===== config.mk =====
export PLATFORM = asap7
export DESIGN_NAME = alu_control_seq_flat
export DESIGN_NICKNAME = d
export VERILOG_FILES = /design/src/rtl/alu_ctl_pkg.sv /design/src/rtl/alu_control_seq_if.sv /design/src/rtl/alu_ctl_decode.sv /design/src/rtl/alu_control_seq.sv /design/src/flat_wrapper.sv
export SDC_FILE = /design/constraint.sdc
export NUM_CORES = 1
export LEC_CHECK = 0
export BUFFER_PORTS_ARGS = -buffer_cell BUFx2_ASAP7_75t_R
export CORE_MARGIN = 1.2
export CORE_UTILIZATION = 51
export CORNER = BC
export CTS_CLUSTER_DIAMETER = 20
export DETAILED_ROUTE_END_ITERATION = 8
export GPL_TIMING_DRIVEN = 0
export PLACE_DENSITY = 0.74
export SYNTH_ARGS = -nofsm -noshare
export SYNTH_HDL_FRONTEND = slang
export SYNTH_HIERARCHICAL = 1
export SYNTH_MINIMUM_KEEP_SIZE = 0
export SYNTH_SLANG_ARGS = --single-unit
export TNS_END_PERCENT = 1

===== constraint.sdc =====
# times in ps, capacitances in fF
create_clock -name clk -period 210 [get_ports clk]
set_input_delay 21 -clock clk [delete_from_list [all_inputs] [get_ports clk]]
set_output_delay 21 -clock clk [all_outputs]
set_load 0.5 [all_outputs]

===== src/rtl/alu_ctl_pkg.sv =====
// rtl/alu_ctl_pkg.sv - shared ALUOp classes, funct codes, ALU op codes, md_op codes and sequencer states
package alu_ctl_pkg;

    localparam logic [2:0] ALUOP_BR    = 3'b001;
    localparam logic [2:0] ALUOP_ANDI  = 3'b010;
    localparam logic [2:0] ALUOP_ADDI  = 3'b100;
    localparam logic [2:0] ALUOP_ORI   = 3'b101;
    localparam logic [2:0] ALUOP_LUI   = 3'b110;
    localparam logic [2:0] ALUOP_RTYPE = 3'b111;

    localparam logic [5:0] FN_SLL   = 6'b000000;
    localparam logic [5:0] FN_SRL   = 6'b000010;
    localparam logic [5:0] FN_MFHI  = 6'b010000;
    localparam logic [5:0] FN_MFLO  = 6'b010010;
    localparam logic [5:0] FN_MULT  = 6'b011000;
    localparam logic [5:0] FN_MULTU = 6'b011001;
    localparam logic [5:0] FN_DIV   = 6'b011010;
    localparam logic [5:0] FN_DIVU  = 6'b011011;
    localparam logic [5:0] FN_ADD   = 6'b100000;
    localparam logic [5:0] FN_SUB   = 6'b100010;
    localparam logic [5:0] FN_AND   = 6'b100100;
    localparam logic [5:0] FN_OR    = 6'b100101;
    localparam logic [5:0] FN_NOR   = 6'b100111;

    localparam logic [3:0] OP_AND     = 4'b0000;
    localparam logic [3:0] OP_OR      = 4'b0001;
    localparam logic [3:0] OP_NOR     = 4'b0010;
    localparam logic [3:0] OP_ADD     = 4'b0011;
    localparam logic [3:0] OP_SUB     = 4'b0100;
    localparam logic [3:0] OP_LUI     = 4'b0101;
    localparam logic [3:0] OP_SLL     = 4'b0110;
    localparam logic [3:0] OP_SRL     = 4'b0111;
    localparam logic [3:0] OP_ILLEGAL = 4'b1001;
    localparam logic [3:0] OP_MFHI    = 4'b1010;
    localparam logic [3:0] OP_MFLO    = 4'b1011;

    localparam logic [1:0] MD_MULT  = 2'b00;
    localparam logic [1:0] MD_MULTU = 2'b01;
    localparam logic [1:0] MD_DIV   = 2'b10;
    localparam logic [1:0] MD_DIVU  = 2'b11;

    typedef enum logic [1:0] {
        IDLE = 2'b00,
        RUN  = 2'b01,
        DONE = 2'b10
    } md_state_t;

endpackage


===== src/rtl/alu_control_seq_if.sv =====
// rtl/alu_control_seq_if.sv - decode request and ALU / mul-div control bundle
interface alu_control_seq_if #(
    parameter int ALUOP_W = 3,
    parameter int FUNCT_W = 6,
    parameter int OP_W    = 4
);
    logic               in_valid;
    logic [ALUOP_W-1:0] ALUOp;
    logic [FUNCT_W-1:0] ALUFunction;
    logic [OP_W-1:0]    alu_operation;
    logic               shamt_sel;
    logic               illegal;
    logic               md_start;
    logic [1:0]         md_op;
    logic               md_busy;
    logic               hilo_we;
    logic               stall;

    modport master (
        output in_valid, ALUOp, ALUFunction,
        input  alu_operation, shamt_sel, illegal, md_start, md_op, md_busy, hilo_we, stall
    );

    modport slave (
        input  in_valid, ALUOp, ALUFunction,
        output alu_operation, shamt_sel, illegal, md_start, md_op, md_busy, hilo_we, stall
    );
endinterface


===== src/rtl/alu_ctl_decode.sv =====
// rtl/alu_ctl_decode.sv - combinational {ALUOp, funct} table; DIV/DIVU decode only with ALUCTL_DIV_EN
module alu_ctl_decode
    import alu_ctl_pkg::*;
(
    input  logic [2:0] aluop,
    input  logic [5:0] funct,
    output logic [3:0] op,
    output logic       shamt,
    output logic       md,
    output logic [1:0] md_op,
    output logic       hilo_rd,
    output logic       illegal
);

    always_comb begin
        op      = OP_ILLEGAL;
        shamt   = 1'b0;
        md      = 1'b0;
        md_op   = MD_MULT;
        hilo_rd = 1'b0;
        illegal = 1'b0;
        casez ({aluop, funct})
            {ALUOP_RTYPE, FN_AND}:  op = OP_AND;
            {ALUOP_RTYPE, FN_OR}:   op = OP_OR;
            {ALUOP_RTYPE, FN_NOR}:  op = OP_NOR;
            {ALUOP_RTYPE, FN_ADD}:  op = OP_ADD;
            {ALUOP_RTYPE, FN_SUB}:  op = OP_SUB;
            {ALUOP_RTYPE, FN_SLL}:  begin op = OP_SLL; shamt = 1'b1; end
            {ALUOP_RTYPE, FN_SRL}:  begin op = OP_SRL; shamt = 1'b1; end
            {ALUOP_RTYPE, FN_MFHI}: begin op = OP_MFHI; hilo_rd = 1'b1; end
            {ALUOP_RTYPE, FN_MFLO}: begin op = OP_MFLO; hilo_rd = 1'b1; end
            // md_op[1] stays 0 unless the divide entries below are built in
            {ALUOP_RTYPE, FN_MULT},
            {ALUOP_RTYPE, FN_MULTU}: begin op = OP_ADD; md = 1'b1; md_op = {1'b0, funct[0]}; end
`ifdef ALUCTL_DIV_EN
            {ALUOP_RTYPE, FN_DIV},
            {ALUOP_RTYPE, FN_DIVU}:  begin op = OP_ADD; md = 1'b1; md_op = {1'b1, funct[0]}; end
`endif
            {ALUOP_ADDI, 6'b??????}: op = OP_ADD;
            {ALUOP_ORI,  6'b??????}: op = OP_OR;
            {ALUOP_LUI,  6'b??????}: op = OP_LUI;
            {ALUOP_BR,   6'b??????}: op = OP_SUB;
            {ALUOP_ANDI, 6'b??????}: op = OP_AND;
            default:                 illegal = 1'b1;
        endcase
    end

endmodule


===== src/rtl/alu_control_seq.sv =====
// rtl/alu_control_seq.sv - registered ALU control with MULT/DIV sequencer and HI/LO stall
// ALUCTL_DIV_EN: when defined DIV/DIVU are sequenced as mul/div ops, otherwise they decode illegal.
module alu_control_seq
    import alu_ctl_pkg::*;
#(
    parameter int ALUOP_W   = 3,
    parameter int FUNCT_W   = 6,
    parameter int OP_W      = 4,
    parameter int MD_CYCLES = 32
) (
    input  logic               clk,
    input  logic               reset,
    alu_control_seq_if.slave   bus
);

    localparam int CNT_W = $clog2(MD_CYCLES);

    logic [3:0]       dec_op;
    logic             dec_shamt;
    logic             dec_md;
    logic [1:0]       dec_md_op;
    logic             dec_hilo;
    logic             dec_illegal;
    logic             accept;

    md_state_t        state;
    logic [CNT_W-1:0] cnt;
    logic [OP_W-1:0]  alu_op_q;
    logic             shamt_q;
    logic             illegal_q;
    logic [1:0]       md_op_q;
    logic             md_start_q;
    logic             hilo_we_q;

    alu_ctl_decode u_decode (
        .aluop   (bus.ALUOp),
        .funct   (bus.ALUFunction),
        .op      (dec_op),
        .shamt   (dec_shamt),
        .md      (dec_md),
        .md_op   (dec_md_op),
        .hilo_rd (dec_hilo),
        .illegal (dec_illegal)
    );

    // Anything touching HI/LO must wait until the sequencer is back in IDLE
    assign bus.stall = bus.in_valid & (dec_md | dec_hilo) & (state != IDLE);
    assign accept    = bus.in_valid & ~bus.stall;

    always_ff @(posedge clk) begin
        if (reset) begin
            state      <= IDLE;
            cnt        <= '0;
            alu_op_q   <= OP_ILLEGAL;
            shamt_q    <= 1'b0;
            illegal_q  <= 1'b0;
            md_op_q    <= MD_MULT;
            md_start_q <= 1'b0;
            hilo_we_q  <= 1'b0;
        end else begin
            md_start_q <= 1'b0;
            hilo_we_q  <= 1'b0;
            if (accept) begin
                alu_op_q  <= dec_op;
                shamt_q   <= dec_shamt;
                illegal_q <= dec_illegal;
            end
            case (state)
                IDLE: begin
                    if (accept && dec_md) begin
                        state      <= RUN;
                        cnt        <= CNT_W'(MD_CYCLES - 1);
                        md_op_q    <= dec_md_op;
                        md_start_q <= 1'b1;
                    end
                end
                RUN: begin
                    // cnt parks at 0 on the way to DONE so it never wraps
                    if (cnt == '0) begin
                        state     <= DONE;
                        hilo_we_q <= 1'b1;
                    end else begin
                        cnt <= cnt - 1'b1;
                    end
                end
                DONE:    state <= IDLE;
                default: state <= IDLE;
            endcase
        end
    end

    assign bus.alu_operation = alu_op_q;
    assign bus.shamt_sel     = shamt_q;
    assign bus.illegal       = illegal_q;
    assign bus.md_op         = md_op_q;
    assign bus.md_start      = md_start_q;
    assign bus.hilo_we       = hilo_we_q;
    assign bus.md_busy       = (state != IDLE);

endmodule


===== src/flat_wrapper.sv =====
// flat-port wrapper written by rule: the top's interface ports become plain ports
module alu_control_seq_flat import alu_ctl_pkg::*;
#(
    parameter int ALUOP_W   = 3,
    parameter int FUNCT_W   = 6,
    parameter int OP_W      = 4,
    parameter int MD_CYCLES = 32
)
  (clk, reset, bus_in_valid, bus_ALUOp, bus_ALUFunction, bus_alu_operation, bus_shamt_sel, bus_illegal, bus_md_start, bus_md_op, bus_md_busy, bus_hilo_we, bus_stall);
  alu_control_seq_if #(.ALUOP_W(ALUOP_W), .FUNCT_W(FUNCT_W), .OP_W(OP_W)) bus_i ();
  input  logic clk;
  input  logic reset;
  input wire logic [$bits(bus_i.in_valid)-1:0] bus_in_valid;
  input wire logic [$bits(bus_i.ALUOp)-1:0] bus_ALUOp;
  input wire logic [$bits(bus_i.ALUFunction)-1:0] bus_ALUFunction;
  output wire logic [$bits(bus_i.alu_operation)-1:0] bus_alu_operation;
  output wire logic [$bits(bus_i.shamt_sel)-1:0] bus_shamt_sel;
  output wire logic [$bits(bus_i.illegal)-1:0] bus_illegal;
  output wire logic [$bits(bus_i.md_start)-1:0] bus_md_start;
  output wire logic [$bits(bus_i.md_op)-1:0] bus_md_op;
  output wire logic [$bits(bus_i.md_busy)-1:0] bus_md_busy;
  output wire logic [$bits(bus_i.hilo_we)-1:0] bus_hilo_we;
  output wire logic [$bits(bus_i.stall)-1:0] bus_stall;
  assign bus_i.in_valid = bus_in_valid;
  assign bus_i.ALUOp = bus_ALUOp;
  assign bus_i.ALUFunction = bus_ALUFunction;
  assign bus_alu_operation = bus_i.alu_operation;
  assign bus_shamt_sel = bus_i.shamt_sel;
  assign bus_illegal = bus_i.illegal;
  assign bus_md_start = bus_i.md_start;
  assign bus_md_op = bus_i.md_op;
  assign bus_md_busy = bus_i.md_busy;
  assign bus_hilo_we = bus_i.hilo_we;
  assign bus_stall = bus_i.stall;
  alu_control_seq #(.ALUOP_W(ALUOP_W), .FUNCT_W(FUNCT_W), .OP_W(OP_W), .MD_CYCLES(MD_CYCLES)) u_core (.clk(clk), .reset(reset), .bus(bus_i));
endmodule

Word level (Yosys, flattened, before mapping)
Index checks and enable logic that the tools add are counted.
{ "word_totals": {"regBits": 17, "in_bits": 12, "output_inout_bits": 12, "word_cells": 68} }
{ "op_classes": {"add_sub_neg": 1, "n_eq_ne": 20, "n_mux": 14, "n_bitwise": 7, "n_reduce_logical": 18} }
{ "ops": {"columns": ["op", "n"], "rows": [
  ["$eq A9 B9 Y1 const B", 11],
  ["$pmux W4 S10", 1],
  ["$reduce_or A16 Y1", 1],
  ["$reduce_or A2 Y1", 8],
  ["$mux W5", 2],
  ["$pmux W5 S2", 1],
  ["$eq A3 B3 Y1 const B", 3],
  ["$mux W1", 7],
  ["$logic_not A5 Y1", 1],
  ["$sub A5 B1 Y5 const B", 1],
  ["$mux W2", 2],
  ["$ne A2 B1 Y1 const B", 2],
  ["$pmux W2 S2", 1],
  ["$reduce_and A2 Y1", 2],
  ["$reduce_bool A2 Y1", 2],
  ["$reduce_or A4 Y1", 1],
  ["$and A1 B1 Y1", 3],
  ["$eq A3 B1 Y1 const B", 1],
  ["$eq A3 B2 Y1 const B", 1],
  ["$not A1 Y1", 3],
  ["$reduce_and A3 Y1", 1],
  ["$eq A2 B1 Y1 const B", 1],
  ["$logic_not A2 Y1", 1],
  ["$ne A2 B2 Y1 const B", 1],
  ["2 further kinds", 2]
]} }

Logic depth before layout (Yosys ltp)
Gate-level depths: netlist (run 1).
{ "logic_depth": {"ltp_word": 11, "ltp_mapped": 8, "ltp_nobuf": 7} }

Cells and area by module
The synthesis (run 1) kept the hierarchy.
{ "by_module_without_submodules": {"columns": ["module", "n_inst", "cells_per_inst", "area_per_inst_um2", "seq_area_each_um2"], "rows": [
  ["alu_control_seq", 1, 86, 11.270, 4.957],
  ["alu_ctl_decode", 1, 48, 4.534, 0.000]
]} }

Worst setup path before layout (run 1)
Ideal clock, no wire load.
{ "synth_path": {"kind": "input -> register", "startpoint": "in bus_ALUFunction[3]", "endpoint": "reg u_core.alu_op_q[1] (netlist: u_core/bus.alu_operation[1])", "setup_time_ps": 10.2, "arrival_time_ps": 161.5, "required_ps": 199.8, "slack_ps": 38.4, "cell_stages": 8, "path_buffers": 1, "cell_sequence": "INVx1 OR4x1 NOR2x1 NOR2x1 OAI21x1 BUFx3 NAND2x1 OA211x2"} }
{ "synth_between": {"elab_chain_cells": 8, "elab_cells_between_ends": 25, "cone_classes": "eq/ne (11); mux (3); bitwise (5); reduce/logical (6)"} }
{ "synth_rtl": {"columns": ["item", "line_no", "source"], "rows": [
  ["start: declaration", "flat_wrapper.sv:15", "input wire logic [$bits(bus_i.ALUFunction)-1:0] bus_ALUFunction;"],
  ["$eq A9 B9 Y1", "alu_ctl_decode.sv:22", "casez ({aluop, funct})"],
  ["$reduce_or A2 Y1 (*)", null, null],
  ["$mux W1 (*)", "alu_ctl_decode.sv:22", null],
  ["net u_core.dec_md", "alu_control_seq.sv:20", "logic dec_md;"],
  ["$or A1 B1 Y1 (*)", "alu_control_seq.sv:47", "assign bus.stall = bus.in_valid & (dec_md | dec_hilo) & (state != IDLE);"],
  ["$and A1 B1 Y1 (*) (2 in series)", "alu_control_seq.sv:47", null],
  ["$not A1 Y1 (*)", "alu_control_seq.sv:48", "assign accept = bus.in_valid & ~bus.stall;"],
  ["$and A1 B1 Y1 (*)", "alu_control_seq.sv:48", null],
  ["end signal: assignment", "alu_control_seq.sv:64", "alu_op_q <= dec_op;"],
  ["end: declaration", "alu_control_seq.sv:28", "logic [OP_W-1:0] alu_op_q;"]
]} }
The timed path passes the listed nets; every way through them passes the cells marked *.
A chain may end at the register's enable or synchronous reset.

Worst setup path after layout (run 1)
{ "layout_path": {"startpoint": "reg u_core.state[1]", "endpoint": "out bus_stall"} }
{ "layout_between": {"elab_chain_cells": 2} }
{ "layout_rtl": {"columns": ["item", "line_no", "source"], "rows": [
  ["start: declaration", "alu_control_seq.sv:26", "md_state_t state;"],
  ["start signal: assignment", "alu_control_seq.sv:52", "state <= IDLE;"],
  ["start signal: assignment", "alu_control_seq.sv:71", "state <= RUN;"],
  ["start signal: assignment", "alu_control_seq.sv:80", "state <= DONE;"],
  ["$reduce_bool A2 Y1", "alu_control_seq.sv:47", null],
  ["$and A1 B1 Y1", "alu_control_seq.sv:47", null],
  ["end: declaration", "flat_wrapper.sv:23", "output wire logic [$bits(bus_i.stall)-1:0] bus_stall;"]
]} }
Every way passes these cells.

==> results.yml, run 1 <==
status:
  outcome: "complete, no violations"
power:
  power_switching_w: 0.0000645
  power_frac_seq: 0.483
  switching_share: 0.246
  power_density_mw_per_mm2: 13800
  power.share.combinational: 0.168
  power.clock.fraction: 0.348
  power.ir.vdd_worst_v: 0.00794
  power.static_leakage_nw: 12.0
  p_int_w: 0.000198
floorplanning:
  die_width_um: 7.97
  core_area_um2: 29.7
  i_o_pins: 24
  die_area_um2: 63.5
  count_of_standard_cell_rows: 20
  die_height_um: 7.97
  start_util: 0.531
timing:
  pins_over_slew_limit: 0
  fmaxAchievable_mhz: 5510
  fin_crit_ps: 182
  report.final.hold_viol_count: 0
  skew_ps: 3.89
  setup_viol: 0
  final_min_period_over_clock_period: 0.865
  timing_worst_slew_pin_value_ps: 44.4
  rsz0062_at_grt: "false"
  worst_slew_margin_rel: 0.861
  final_sum_of_negative_setup_slack_ps: 0
worst_hold_path:
  hold_path_depth: 2
  end_point_of_the_most_critical_hold_path: "u_core/cnt[4]$_SDFFE_PP0P_"
  worst_hold_path_type: "input port to flop"
  hold_start: "reset"
grt:
  grt_max_degree: 11
  globalRouteOverflowTotal: 0
  track_usage: 0.0537
  grt_first_pass_wirelength_um: 438
  first_global_vias: 1166
final_layout:
  fin_util: 0.640
  layout-area-overhead-vs-synth_pct: 20.4
  final_nets: 173
  insertedDiodeCount: 0
  final_layout_size_suffix_gt1_frac: 0.375
drt:
  drt_iter0_drc: 23
  route.final.wire_length_um: 259
  postRouteAntennaNets: 0
  drt-wirelength-per-cell_um: 1.30
  route.detailed.vias_per_inst: 5.82
  drt_first_pass_iters: 2
  drc_violation_count_after_routing: 0
  detailroute.via_count: 1164
clock_tree:
  post_cts.repair.setup_buffers: 0
  clkTransAtPathRegs_ps: 24
  worstSkewPairLatency_ps: 34
  post_cts_hold_buffer_count: 0
  tritoncts.num_buffers: 3
  max-clock-path-buffers: 2
  cts_root_buffer: "BUFx2_ASAP7_75t_R"
  cts_tree: "built"
  cts_repair_resize_count: 0
  total_number_of_clock_tree_sinks: 17
  htree_num_levels: 1
critical_path:
  worstReg2RegEnd: "u_core/cnt[0]$_SDFFE_PP0P_"
  cp-start-kind: "flop"
  timing_worst_setup_path_type: "flop to output pin"
  r2r_setup_slack_ps: 55
  worstPathArrival_ps: 161
  required_time_at_the_worst_slack_endpoint_ps: 189
  reg2reg_depth: 4
  reg2reg_from: "u_core/cnt[1]$_SDFFE_PP0P_"
  timing.critical_path.fanout_max: 10
  crit_path_end_kind: "output pin"
placed_design:
  port_buffers: 22
  routability_congestion_estimate: 0.476
  dp_hpwl_um: 212
yosys:
  synth.net_count: 146
  postSynth.asyncResetShare: 0
  synth_area_per_cell_um2: 0.118
  synth.distinct_cells: 33
  syn_area_um2: 15.8
  ys_seq_area_frac: 0.314
  postSynthRegisterBits: 17
  ys.warnings.count: 34
  synthCells: 134
  synth-main-ff-cell: "DFFHQNx1_ASAP7_75t_R"
run:
  max_cap_violations: 0
sequential cells by signal (all words and copies together) (netlist names):
signal / count
u_core/bus.md_op: 2
u_core/bus.illegal: 1
u_core/bus.shamt_sel: 1
u_core/bus.alu_operation: 4
u_core/bus.hilo_we: 1
u_core/bus.md_start: 1
u_core/cnt: 5
u_core/state: 2
Yosys cell counts, drive strengths merged (3+ instances only):
cell | number | area [µm²]
INV | 28 | 1.28
DFFHQN | 17 | 4.96
NAND2 | 12 | 1.05
AND4 | 9 | 0.977
AND3 | 8 | 0.729
NOR2 | 7 | 0.612
OA211 | 7 | 0.816
OR3 | 7 | 0.612
AND2 | 4 | 0.408
AO21 | 4 | 0.365
AOI211 | 4 | 0.700
BUF | 4 | 0.379
OR4 | 4 | 0.408
OAI21 | 3 | 0.350
OR2 | 3 | 0.262
area by class of cell:
cell class	instances	area (µm²)
Clock buffer	4	0.452
Timing Repair Buffer	22	1.60
Tie cell	1	0.0437
Sequential cell	17	4.96
Inverter	28	1.28
Tap cell	40	1.17
Multi-Input combinational cell	84	9.14
Fill cell	173	10.7
Buffer	4	0.379
per-stage QoR:
step	worst slack (ps)	hold WS [ps]	cell area, µm²	total power [W]	instances
floorplan	38.4	31.4	15.8	0.000161	134
global placement	9.02	40.8	18.6	0.000176	196
detailed placement	7.68	41.8	18.6	0.000176	196
CTS	27.6	2.91	19.0	0.000265	200
global route	23.3	4.45	19.0	0.000270	200
finish	28.4	3.46	19.0	0.000262	200
placed cells by master (no fill, tap or decap), types with 3 or more instances in the layout:
cell type / instances
AOI211x1_ASAP7_75t_R: 4
BUFx2_ASAP7_75t_R: 27
OR2x2_ASAP7_75t_R: 3
AND2x2_ASAP7_75t_R: 3
OR3x1_ASAP7_75t_R: 7
DFFHQNx1_ASAP7_75t_R: 17
OAI21x1_ASAP7_75t_R: 3
NAND2x1_ASAP7_75t_R: 12
AND4x2_ASAP7_75t_R: 4
OR4x1_ASAP7_75t_R: 4
AND4x1_ASAP7_75t_R: 5
OA211x2_ASAP7_75t_R: 7
NOR2x1_ASAP7_75t_R: 7
AND3x1_ASAP7_75t_R: 6
INVx1_ASAP7_75t_R: 25
AO21x1_ASAP7_75t_R: 3
critical path: stages (launching register included):
cell and delay [ps]:
DFFHQNx1_ASAP7_75t_R 42, BUFx6f_ASAP7_75t_R 17, AND2x4_ASAP7_75t_R 18, INVx1_ASAP7_75t_R 8, OA211x2_ASAP7_75t_R 27, BUFx2_ASAP7_75t_R 14
worst max path at each step:
stage,startpoint,end,cells after the start
after global routing,u_core/state[1]$_SDFFE_PP0P_,bus_stall,5
after CTS,u_core/state[1]$_SDFFE_PP0P_,bus_stall,5
after floorplan,bus_ALUFunction[3],u_core/bus.alu_operation[1]$_SDFFE_PP0P_,8
final,u_core/state[1]$_SDFFE_PP0P_,bus_stall,5
after global placement,bus_ALUOp[0],u_core/bus.illegal$_SDFFE_PP0P_,9
after detailed placement,bus_ALUOp[0],u_core/bus.alu_operation[2]$_SDFFE_PP0P_,9
power groups by stage:
stage,clock network [W],logic [W],registers (W)
floorplan,0,0.0000296,0.000132
global placement,0,0.0000438,0.000132
detailed placement,0,0.0000443,0.000132
CTS,0.0000933,0.0000444,0.000127
global route,0.0000961,0.0000466,0.000127
finish,0.0000914,0.0000442,0.000127
layer usage:
layer  wire, µm  vias up  GRT usage
M6            0        0          0
M2          103      587      0.119
M7            0        -          0
M4           27       13     0.0230
M5           11        0     0.0188
M1            -      506          -
M3          116       58      0.102
cells by family (layout without fill, tap and decap cells):
| family | count (synthesis) | count (layout) | share of synthesized area |
|---|---|---|---|
| buf+inv | 32 | 58 | 0.105 |
| xor+xnor | 2 | 2 | 0.0203 |
| other cells | 1 | 1 | 0.00277 |
| simple gates | 59 | 59 | 0.382 |
| compound gates | 23 | 23 | 0.176 |
| flops | 17 | 17 | 0.314 |
Power figures use the tool's default switching activity.
==> run 2, diff against run 1 <==
- SYNTH_HIERARCHICAL: 1 -> unset
- SYNTH_MINIMUM_KEEP_SIZE: 0 -> unset
==> run 2 against run 1 <==
Effect of this change:
- worst hold slack worse by 2.2 ps
- maximum frequency increased by 0.71%
- worst setup slack improved by 1.3 ps
- clock power decreased by 25%
- design area is 10% lower
- critical path type is now flop to flop
- highest routed layer unchanged
==> results.yml, run 2 <==
power:
  power_density_mw_per_mm2: 13300
  p_int_w: 0.000167
  power.clock.fraction: 0.304
  power_switching_w: 0.0000593
  power_frac_seq: 0.523
  power.ir.vdd_worst_v: 0.00764
  power.share.combinational: 0.172
  switching_share: 0.261
  power.static_leakage_nw: 10.6
drt:
  wl_m3_um: 116
  drc_violation_count_after_routing: 0
  postRouteAntennaNets: 0
  route.detailed.vias_per_inst: 6.02
  wl_m4_um: 27
  drt-wirelength-per-cell_um: 1.41
  drt_iter0_drc: 18
  drt-m2-wl_um: 109
  detailroute.via_count: 1107
  drt_first_pass_iters: 2
  route.final.wire_length_um: 259
grt:
  first_global_vias: 1060
  grt_first_pass_wirelength_um: 440
  grt_max_degree: 11
  track_usage: 0.0576
  globalRouteOverflowTotal: 0
yosys:
  post-synth-top-area-cell: "DFFHQNx1_ASAP7_75t_R"
  postSynth.asyncResetShare: 0
  synth_top_area_frac: 0.330
  syn_area_um2: 14.1
  synth.distinct_cells: 30
  ys.warnings.count: 1
  synth.net_count: 135
  synthTopCellsByCount: "26 x INVx1_ASAP7_75t_R, 16 x DFFHQNx1_ASAP7_75t_R, 10 x AND3x1_ASAP7_75t_R, 9 x NAND2x1_ASAP7_75t_R, 8 x OA211x2_ASAP7_75t_R"
  synthCells: 123
  synth-main-ff-cell: "DFFHQNx1_ASAP7_75t_R"
  ys_seq_area_frac: 0.330
  post_synth_main_area_contributors: "DFFHQNx1_ASAP7_75t_R 33%, INVx1_ASAP7_75t_R 8.0%, OA211x2_ASAP7_75t_R 6.6%"
  synth_area_per_cell_um2: 0.115
  yosys.cell_count.top_type: "INVx1_ASAP7_75t_R"
  postSynthRegisterBits: 16
clock_tree:
  cts_repair_resize_count: 0
  total_number_of_clock_tree_sinks: 16
  worstSkewPairLatency_ps: 33
  cts_root_buffer: "BUFx2_ASAP7_75t_R"
  max-clock-path-buffers: 2
  post_cts_hold_buffer_count: 0
  post_cts.repair.setup_buffers: 0
  cts_tree: "built"
  clkTransAtPathRegs_ps: 22
  htree_num_levels: 1
  tritoncts.num_buffers: 3
critical_path:
  worstPathArrival_ps: 203
  cp-start-kind: "flop"
  max_stage_delay_ps: 50
  required_time_at_the_worst_slack_endpoint_ps: 233
  path_common_cell: "AND3x1_ASAP7_75t_R"
  crit_path_end_kind: "flop"
  timing.critical_path.cells: "AND3x1 -> AND3x1 -> OR3x2 -> AND2x4 -> AO21x1 -> AOI211x1"
  r2r_setup_slack_ps: 30
  crit_slowest_cell: "DFFHQNx1_ASAP7_75t_R"
  timing_worst_setup_path_type: "flop to flop"
  timing.critical_path.fanout_max: 5
timing:
  final_sum_of_negative_setup_slack_ps: 0
  fmaxAchievable_mhz: 5550
  setup_viol: 0
  worst_slew_margin_rel: 0.862
  final_min_period_over_clock_period: 0.858
  skew_ps: 2.35
  timing_worst_slew_pin_value_ps: 44.2
  rsz0062_at_grt: "false"
  pins_over_slew_limit: 0
  fin_crit_ps: 180
  report.final.hold_viol_count: 0
floorplanning:
  start_util: 0.561
  i_o_pins: 24
  die_area_um2: 58.7
  count_of_standard_cell_rows: 18
  core_area_um2: 25.2
  die_height_um: 7.66
  die_width_um: 7.66
run:
  max_cap_violations: 0
final_layout:
  largest_register_ff_count: 5
  insertedDiodeCount: 0
  top_register: "u_core.cnt"
  multi_input_area_um2: 7.96
  layout-area-overhead-vs-synth_pct: 20.6
  final_nets: 161
  final-seq-area_um2: 4.67
  filler_cell_count: 160
  final_layout_size_suffix_gt1_frac: 0.345
  fin_util: 0.677
  most-common-layout-cells: "26 x INVx1_ASAP7_75t_R, 26 x BUFx2_ASAP7_75t_R, 16 x DFFHQNx1_ASAP7_75t_R"
status:
  outcome: "complete, no violations"
worst_hold_path:
  worst_hold_path_type: "input port to flop"
placed_design:
  port_buffers: 21
  routability_congestion_estimate: 0.490
  dp_hpwl_um: 212
[run 2: cell count changes after synthesis, moves of 3 or more]
cell and delta:
NOR2x1_ASAP7_75t_R -3, AOI21x1_ASAP7_75t_R +3, AND3x1_ASAP7_75t_R +4, NAND2x1_ASAP7_75t_R -3, AND4x1_ASAP7_75t_R -4, AO21x1_ASAP7_75t_R +3, AND4x2_ASAP7_75t_R -4
[run 2: routing by layer]
metal	part of all wire	GRT usage	vias up
M1	-	-	471
M2	0.42	0.129	578
M3	0.45	0.105	48
M4	0.10	0.0296	10
M5	0.023	0.0195	0
M6	0	0	0
M7	0	0	-
[run 2: cell type report]
type / count / share of cell area
multi-input combinational: 76 / 0.467
sequential: 16 / 0.274
timing repair buffer: 21 / 0.0898
inverter: 27 / 0.0719
tap: 36 / 0.0616
clock buffer: 4 / 0.0197
buffer: 3 / 0.0137
tie: 1 / 0.00257
[run 2: critical path, delay by kind of cell, from the launching register on]
family	cells	cell delay [ps]
and+or+nand+nor	4	91
DFF	1	50
AOI/OAI and AO/OA	2	28
[run 2: cells by family after synthesis]
group / share of synthesized area
and+or+nand+nor: 0.338
buffers and inverters: 0.103
AOI/OAI and AO/OA: 0.214
DFF: 0.330
xor gates and xnor gates: 0.0114
other: 0.00310
[run 2: final timing paths]
kind / startpoint / to / cells past startpoint
min: reset / u_core.bus.md_op[0]$_SDFFE_PP0P_ / 2
min reg2reg: u_core.cnt[4]$_SDFFE_PP0P_ / u_core.cnt[4]$_SDFFE_PP0P_ / 1
max: u_core.cnt[0]$_SDFFE_PP0P_ / u_core.cnt[3]$_SDFFE_PP0P_ / 6
max reg2reg: u_core.cnt[0]$_SDFFE_PP0P_ / u_core.cnt[3]$_SDFFE_PP0P_ / 6
[run 2: power groups by stage]
stage	Sequential [W]	Combinational [W]	Clock (W)
3_5_place_dp	0.000123	0.0000392	0
6_report	0.000119	0.0000391	0.0000690
2_1_floorplan	0.000123	0.0000250	0
3_3_place_gp	0.000123	0.0000388	0
4_1_cts	0.000119	0.0000393	0.0000698
5_1_grt	0.000119	0.0000413	0.0000721
[run 2: through the flow]
step | area [µm²] | hold WS, ps | total power, W | cells | worst slack, ps
after floorplan | 14.1 | 27.6 | 0.000148 | 123 | 37.2
after global placement | 16.7 | 38.4 | 0.000162 | 180 | 19.5
after detailed placement | 16.7 | 38.7 | 0.000163 | 180 | 18.0
after CTS | 17.0 | 0.689 | 0.000228 | 184 | 30.0
after global routing | 17.0 | 0.465 | 0.000232 | 184 | 23.0
final | 17.0 | 1.31 | 0.000227 | 184 | 29.7
